`config.mk`:
```
export PLATFORM = asap7
export DESIGN_NAME = log_iter_unit
export DESIGN_NICKNAME = d
export VERILOG_FILES = /design/src/rtl/log_iter_unit.sv
export SDC_FILE = /design/constraint.sdc
export NUM_CORES = 2
export LEC_CHECK = 0
export BUFFER_PORTS_ARGS = -buffer_cell BUFx2_ASAP7_75t_R
export CAP_MARGIN = 20
export CORE_MARGIN = 1
export CORE_UTILIZATION = 42
export CORNER = BC
export CTS_CLUSTER_SIZE = 28
export DETAILED_ROUTE_END_ITERATION = 8
export PLACE_DENSITY = 0.66
export SYNTH_ARGS = -nofsm -noshare
export SYNTH_HDL_FRONTEND = slang
export SYNTH_SLANG_ARGS = --single-unit
```
`constraint.sdc`:
```
# times in ps, capacitances in fF
create_clock -name clk -period 1680 [get_ports clk]
set_input_delay 84 -clock clk [delete_from_list [all_inputs] [get_ports clk]]
set_output_delay 84 -clock clk [all_outputs]
set_load 0.5 [all_outputs]
```
`src/rtl/log_iter_unit.sv`:
```
// rtl/log_iter_unit.sv - iterative -ln(u) / -2ln(u) unit using a shift-and-square log2 engine
// Ports:
//   clk, rst              clock, synchronous active-high reset
//   in_valid, in_ready    input handshake for log_in (u, UQ0.W_IN) and mode
//   mode                  0: -ln(u), 1: -2ln(u)
//   out_valid, out_ready  output handshake for log_out and err
//   log_out               result, UQ(W_OUT-OUT_FRAC).OUT_FRAC, saturates to all ones
//   err                   input was zero (log_out is all ones)
module log_iter_unit #(
    parameter int          W_IN      = 48,
    parameter int          W_OUT     = 31,
    parameter int          OUT_FRAC  = 24,
    parameter int          FRAC_BITS = 16,
    parameter int          MANT_BITS = 30,
    parameter logic [31:0] LN2       = 32'hB17217F7
) (
    input  logic             clk,
    input  logic             rst,
    input  logic             in_valid,
    output logic             in_ready,
    input  logic [W_IN-1:0]  log_in,
    input  logic             mode,
    output logic             out_valid,
    input  logic             out_ready,
    output logic [W_OUT-1:0] log_out,
    output logic             err
);

    localparam int LZ_W  = $clog2(W_IN + 1);
    localparam int L_W   = LZ_W + FRAC_BITS;
    localparam int P_W   = L_W + 33;
    localparam int SHIFT = FRAC_BITS + 32 - OUT_FRAC;
    localparam int CNT_W = $clog2(FRAC_BITS + 1);
    localparam int EXT_W = W_IN + 1 + MANT_BITS;
    localparam int M_W   = MANT_BITS + 1;
    localparam int SQ_W  = 2 * M_W;

    typedef enum logic [2:0] {IDLE, NORM, ITER, MUL, DONE} state_t;

    state_t state, state_n;

    logic [W_IN-1:0]      u_reg;
    logic                 mode_reg;
    logic [LZ_W-1:0]      lz_reg;
    logic [M_W-1:0]       m_reg;
    logic [FRAC_BITS-1:0] f_reg;
    logic [CNT_W-1:0]     cnt;

    logic [LZ_W-1:0]  lz;
    logic [LZ_W:0]    lz_p1;
    logic [EXT_W-1:0] ext_sh;
    logic [M_W-1:0]   m_norm;
    logic [SQ_W-1:0]  sq;
    logic [M_W:0]     s;
    logic [M_W-1:0]   m_next;
    logic [L_W-1:0]   l_val;
    logic [P_W-1:0]   p_base;
    logic [P_W-1:0]   p_val;
    logic [P_W-1:0]   p_shift;
    logic             sat;
    logic [W_OUT-1:0] out_calc;

    // Leading-zero count: the highest set bit wins because it is visited last.
    always_comb begin
        lz = LZ_W'(W_IN);
        for (int i = 0; i < W_IN; i++) begin
            if (u_reg[i]) lz = LZ_W'(W_IN - 1 - i);
        end
    end

    // Normalise: the leading one lands on the top bit of the extended vector,
    // the MANT_BITS bits below it become the mantissa fraction.
    always_comb begin
        lz_p1  = {1'b0, lz} + (LZ_W + 1)'(1);
        ext_sh = {1'b0, u_reg, {MANT_BITS{1'b0}}} << lz_p1;
        m_norm = M_W'(ext_sh >> (EXT_W - M_W));
    end

    // One log2 bit per square: UQ1.M squared is UQ2.2M, truncated back to UQ2.M.
    always_comb begin
        sq     = SQ_W'(m_reg) * SQ_W'(m_reg);
        s      = (M_W + 1)'(sq >> MANT_BITS);
        m_next = s[M_W] ? s[M_W:1] : s[M_W-1:0];
    end

    // -log2(u) = (lz+1) - 0.f, then scaled by ln2 (and by 2 for mode 1).
    always_comb begin
        l_val    = ((L_W'(lz_reg) + L_W'(1)) << FRAC_BITS) - L_W'(f_reg);
        p_base   = P_W'(l_val) * P_W'(LN2);
        p_val    = mode_reg ? (p_base << 1) : p_base;
        p_shift  = p_val >> SHIFT;
        sat      = (p_shift >> W_OUT) != '0;
        out_calc = sat ? '1 : W_OUT'(p_shift);
    end

    always_ff @(posedge clk) begin
        if (rst) state <= IDLE;
        else     state <= state_n;
    end

    always_comb begin
        state_n = state;
        case (state)
            IDLE: if (in_valid) state_n = NORM;
            NORM: state_n = (u_reg == '0) ? DONE : ITER;
            ITER: if (cnt == CNT_W'(FRAC_BITS - 1)) state_n = MUL;
            MUL:  state_n = DONE;
            DONE: if (out_ready) state_n = IDLE;
            default: state_n = IDLE;
        endcase
    end

    assign in_ready  = (state == IDLE);
    assign out_valid = (state == DONE);

    always_ff @(posedge clk) begin
        if (rst) begin
            u_reg    <= '0;
            mode_reg <= 1'b0;
            lz_reg   <= '0;
            m_reg    <= '0;
            f_reg    <= '0;
            cnt      <= '0;
            log_out  <= '0;
            err      <= 1'b0;
        end else begin
            case (state)
                IDLE: begin
                    if (in_valid) begin
                        u_reg    <= log_in;
                        mode_reg <= mode;
                    end
                end
                NORM: begin
                    lz_reg <= lz;
                    m_reg  <= m_norm;
                    f_reg  <= '0;
                    cnt    <= '0;
                    if (u_reg == '0) begin
                        err     <= 1'b1;
                        log_out <= '1;
                    end else begin
                        err <= 1'b0;
                    end
                end
                ITER: begin
                    m_reg <= m_next;
                    f_reg <= {f_reg[FRAC_BITS-2:0], s[M_W]};
                    cnt   <= cnt + CNT_W'(1);
                end
                MUL: begin
                    log_out <= out_calc;
                    err     <= 1'b0;
                end
                default: ;
            endcase
        end
    end

endmodule

```
# [Yosys cells after proc, flatten, opt, wreduce, memory -nomap -nowiden]
# Cells that the tools add are included.
[word_totals] mem_count=0 reg_bits=142 in_bits=53 word_cells=94 romBits=0 mem_bits_rw=0 latchBits=0
[classes] n_shift=1 eq_ne=9 multipliers=2 div_mod_pow=0 bitwise_logic=0 magnitude_cmp=0 addsub=4 n_mux=62 reduce_logical=7
[ops] operator="6-bit 2-to-1 mux" n=39
[ops] operator="31-bit case mux with 2 select lines" n=2
[ops] operator="78-bit by 7-bit left shift with 79-bit output" n=1
[ops] operator="31-bit by 31-bit multiplier with 62-bit output" n=1
[ops] operator="31-bit 2-to-1 mux" n=2
[ops] operator="55-bit 2-to-1 mux" n=1
[ops] operator="22-bit by 32-bit multiplier with 54-bit output, second input constant" n=1
[ops] operator="48-bit logical NOT" n=1
[ops] operator="5-bit 2-to-1 mux" n=9
[ops] operator="16-bit case mux with 2 select lines" n=1
[ops] operator="22-bit by 16-bit subtractor with 22-bit output" n=1
[ops] operator="3-bit case mux with 5 select lines" n=1
[ops] operator="3-bit 2-to-1 mux" n=4
[ops] operator="5-bit case mux with 2 select lines" n=1
[ops] operator="6-bit by 1-bit adder with 7-bit output, second input constant" n=1
[ops] operator="6-bit by 1-bit adder with 6-bit output, second input constant" n=1
[ops] operator="3-bit by 2-bit equality test with 1-bit output, second input constant" n=2
[ops] operator="2-bit != test, second input constant" n=3
[ops] operator="5-bit by 1-bit adder with 5-bit output, second input constant" n=1
[ops] operator="5-bit by 4-bit equality test with 1-bit output, second input constant" n=1
[ops] operator="2-bit AND reduction" n=2
[ops] operator="2-bit nonzero test" n=2
[ops] operator="3-bit by 1-bit equality test with 1-bit output, second input constant" n=1
[ops] operator="3-bit equality test, second input constant" n=1
[ops] operator="5 further kinds" n=5

# [Depth between registers and ports, before layout]
[depth] word_depth=51 ltp_mapped=39 mapped_depth_nobuf=37

# [Least setup slack after synthesis]
# Ideal clock, no wire load.
[synth_timing] kind="register to register" startpoint="register f_reg[0]" endpoint="register log_out[29]" n_path_buf=2 stages_incl_launch_ff=35 t_required_ps=1664.9 arrival_ps=996.0 synth_period_minus_slack_ps=1011.2 setup_slack_ps=668.8 cell_sequence="DFFHQNx1 -> AND5x2 -> AND5x2 -> BUFx6f -> AND3x1 -> XNOR2x2 -> BUFx2 -> FAx1 -> INVx1 -> FAx1 -> FAx1 -> FAx1 -> INVx1 -> FAx1 -> INVx1 -> FAx1 -> INVx1 -> FAx1 -> OR2x2 -> MAJx2 -> OA21x2 -> OAI21x1 -> AO221x1 -> AO21x1 -> AND3x1 -> AOI21x1 -> OA22x2 -> OA211x2 -> AO21x1 -> OAI21x1 -> AOI221x1 -> OR5x1 -> NAND3x1 -> AND3x1 -> OA31x2"
[synth_via] elab_chain_len=4
[synth_lines] element="start, declared" line="46" source="logic [FRAC_BITS-1:0] f_reg;"
[synth_lines] element="start signal, assigned" line="148" source="f_reg <= {f_reg[FRAC_BITS-2:0], s[M_W]};"
[synth_lines] element="22-bit by 16-bit subtractor with 22-bit output" line="88" source="l_val = ((L_W'(lz_reg) + L_W'(1)) << FRAC_BITS) - L_W'(f_reg);"
[synth_lines] element="22-bit by 32-bit multiplier with 54-bit output" line="89" source="p_base = P_W'(l_val) * P_W'(LN2);"
[synth_lines] element="55-bit 2-to-1 mux" line="90" source="p_val = mode_reg ? (p_base << 1) : p_base;"
[synth_lines] element="31-bit case mux with 2 select lines" line="127" source="case (state)"
[synth_lines] element="end signal, assigned" line="152" source="log_out <= out_calc;"
[synth_lines] element="end, declared" line="25" source="output logic [W_OUT-1:0] log_out,"
# No other way between the ends.
# A chain may end at the register's enable or synchronous reset.

# [Final worst setup path]
# Ends and elaborated chain as after synthesis.

==> results.json <==
{
  "cts_root_buf": "BUFx8",
  "via_count": 51112,
  "clockBufferDepth": 2,
  "reg2reg_depth": 33,
  "htreeDepth": 4,
  "synth-warning-count": 1,
  "wl_m2_um": 6126,
  "largest_reg_flops": 48,
  "max_freq_mhz": 883.4,
  "grt_max_degree": 88,
  "cts_made_buffers": 17,
  "post-cts-setup-buffers": 0,
  "grt_pass1_wl_um": 26160,
  "min_from": "log_in[15]",
  "critical_path.max_stage_delay_ps": 115,
  "synth.distinct_cells": 52,
  "top_layer": "M7",
  "nets": 6774,
  "maxCapViolations": 0,
  "holdCritPathClass": "in -> reg",
  "wl_per_cell_um": 2.691,
  "antennaDiodeCount": 0,
  "synth_nets": 6959,
  "clock-sinks": 142,
  "drive_above_1_share_pct": 35.45,
  "drt-initial-drc-count": 1216,
  "dieArea_um2": 1831,
  "cp_slowest_cell": "FAx1",
  "hold_viol": 0,
  "post_cts_resized": 0,
  "worstHoldPathCells": 2,
  "die_w_um": 42.79,
  "m4WireLength_um": 2469,
  "grt_pass1_vias": 46522,
  "drtPass1Iterations": 6,
  "ctsHoldBuffers": 0,
  "coreArea_um2": 1649,
  "slew_viol_final": 0,
  "vias_per_cell": 7.989,
  "synth_flop_cell": "DFFHQNx1",
  "critPathCaptureType": "register",
  "crit_fanout": 18,
  "clk_latency_ps": 67,
  "rsz0062_at_grt": "no",
  "portBuffers": 86,
  "ant_nets": 0,
  "wl_m3_um": 8415,
  "start_kind": "register",
  "slew_headroom_pct": 0.8049,
  "whs_ps": 36.09,
  "fin_crit_sh_pct": 67.38,
  "synth-seq-area-share_pct": 5.927,
  "dpl.hpwl_um": 13630,
  "synthArstFlopShare_pct": 0,
  "io_pins": 87,
  "wirelength_um": 17220,
  "criticalPathCategory": "reg -> reg",
  "syn_area_per_cell_um2": 0.1128,
  "outcome": "complete, no violations",
  "fin_setup_tns_ps": 0,
  "reg2reg_from": "f_reg[0]",
  "std_cell_rows": 150,
  "fin_crit_ps": 1132,
  "worst-endpoint-required_ps": 1733,
  "setup_violations": 0,
  "clk_pin_slew_ps": 13,
  "synth-seq-cells": 142,
  "place.gp.congestion": 0.6387,
  "netlist_instances": 6194,
  "cp.arrival_ps": 1185,
  "critical-path-top-cell-by-count": "FAx1",
  "grt.total_usage_pct": 11.14,
  "r2r_slack_ps": 548,
  "start_util_pct": 42.37,
  "worstMarginPinSlew_ps": 317.4,
  "rr_endpoint": "log_out[29]",
  "area_growth_pct": 0.8158,
  "hold_end": "u_reg[15]",
  "cts_tree": "done",
  "grt-ovfl-total": 0,
  "clock_skew_ps": 11.58,
  "netlist_area_um2": 698.7,
  "drcViolationCount": 0,
  "die_y_um": 42.79
}
==> how the worst max path moves through the flow <==
stage                   from           to  slack, ps  depth (start not counted)
floorplan           f_reg[0]  log_out[29]        669                         34
global placement    f_reg[0]  log_out[29]        560                         33
detailed placement  f_reg[0]  log_out[29]        552                         33
CTS                 f_reg[0]  log_out[29]        553                         33
global route        f_reg[0]  log_out[29]        502                         33
finish              f_reg[0]  log_out[29]        548                         33
==> cell families after synthesis <==
kind of cell / after synthesis / share of synthesized area [%]
buf+inv: 1652 / 11.76
fa+ha+maj: 959 / 25.44
xor+xnor: 877 / 20.15
flops: 142 / 5.927
simple gates: 1551 / 19.97
compound gates: 1013 / 16.75
==> routing by layer <==
layer	global-route usage, %	up-vias
M1	-	17497
M2	27.19	29580
M3	22.40	3833
M4	3.515	194
M5	1.064	6
M6	0.02340	2
M7	0.01498	-
==> area by class of cell <==
cell class / instances / area, um2
flip-flops and latches: 142 / 41.41
multi-input cells: 4400 / 575.2
clock inverters: 10 / 2.027
inverters: 1322 / 57.91
repair buffers: 126 / 10.06
clock buffers: 22 / 6.853
well taps: 376 / 10.96
fillers: 8098 / 944.6
==> cells in the mapped netlist (4+ instances only) <==
cell type / n / area (um2)
INVx1: 1319 / 57.69
FAx1: 712 / 145.3
XNOR2x2: 629 / 100.9
NOR2x1: 514 / 44.96
BUFx2: 325 / 23.69
AO21x1: 280 / 24.49
AND2x2: 252 / 22.04
MAJx2: 247 / 32.41
XOR2x2: 241 / 38.65
NAND2x1: 219 / 19.16
OR2x2: 191 / 16.71
OA21x2: 170 / 17.35
OA211x2: 157 / 18.31
OR3x1: 143 / 12.51
DFFHQNx1: 142 / 41.41
AND3x1: 114 / 9.973
OAI21x1: 69 / 8.048
AOI21x1: 63 / 7.348
AO221x1: 54 / 7.873
AO32x1: 54 / 6.299
OR4x1: 41 / 4.184
AND4x1: 36 / 3.674
OA22x2: 30 / 4.374
AOI211x1: 23 / 4.024
AO22x1: 21 / 2.756
OAI22x1: 19 / 2.770
AOI221x1: 16 / 3.266
OA33x2: 12 / 1.750
AOI22x1: 11 / 1.604
NAND3x1: 10 / 1.604
NOR3x1: 10 / 1.604
OA222x2: 10 / 1.750
AND5x1: 7 / 0.8165
OA221x2: 7 / 1.633
XNOR2x1: 7 / 1.225
AO211x2: 6 / 1.400
AO222x2: 5 / 0.8748
OR5x1: 5 / 0.5832
OA31x2: 4 / 0.8748
==> worst max-delay path, delay by kind of cell, from the launching register on <==
family,cells,cell delay (ps)
and+or+nand+nor,8,246
xor gates and xnor gates,1,45
adders and majority gates,8,398
DFF,1,91
AOI/OAI and AO/OA,11,206
buffers and inverters,5,113
==> stage by stage <==
| stage | instances | utilization, % | cell area [um2] | worst slack [ps] |
|---|---|---|---|---|
| 2_1_floorplan | 6194 | - | 698.7 | 668.8 |
| 3_3_place_gp | 6365 | 42.16 | 695.2 | 559.5 |
| 3_5_place_dp | 6365 | 42.16 | 695.2 | 552.3 |
| 4_1_cts | 6397 | 42.70 | 704.1 | 552.6 |
| 5_1_grt | 6398 | 42.72 | 704.4 | 502.0 |
| 6_report | 6398 | 42.72 | 704.4 | 548.1 |
==> cells in the final DEF (no fill, tap or decap), types with 10 or more instances in the layout <==
master | Yosys | final
INVx1 | 1319 | 1318
AOI211x1 | 23 | 23
AOI221x1 | 16 | 16
AOI22x1 | 11 | 11
NOR2x1 | 514 | 514
OA211x2 | 157 | 157
MAJx2 | 247 | 247
NAND2x1 | 219 | 218
AO32x1 | 54 | 54
AND3x1 | 114 | 114
AND4x1 | 36 | 36
OA222x2 | 10 | 10
AO22x1 | 21 | 21
OAI22x1 | 19 | 19
AND2x2 | 252 | 252
OAI21x1 | 69 | 69
OA21x2 | 170 | 170
OR4x1 | 41 | 41
NOR3x1 | 10 | 10
AO21x1 | 280 | 280
OA22x2 | 30 | 30
OR2x2 | 191 | 191
BUFx2 | 325 | 86
NAND3x1 | 10 | 10
FAx1 | 712 | 712
OR3x1 | 143 | 143
DFFHQNx1 | 142 | 142
OA33x2 | 12 | 12
BUFx3 | 2 | 37
AO221x1 | 54 | 54
BUFx16f | 0 | 16
XNOR2x2 | 629 | 629
XOR2x2 | 241 | 241
AOI21x1 | 63 | 63
Power is not shown: default switching activity piles up to over one toggle a cycle in this logic, so the estimate is an artifact.
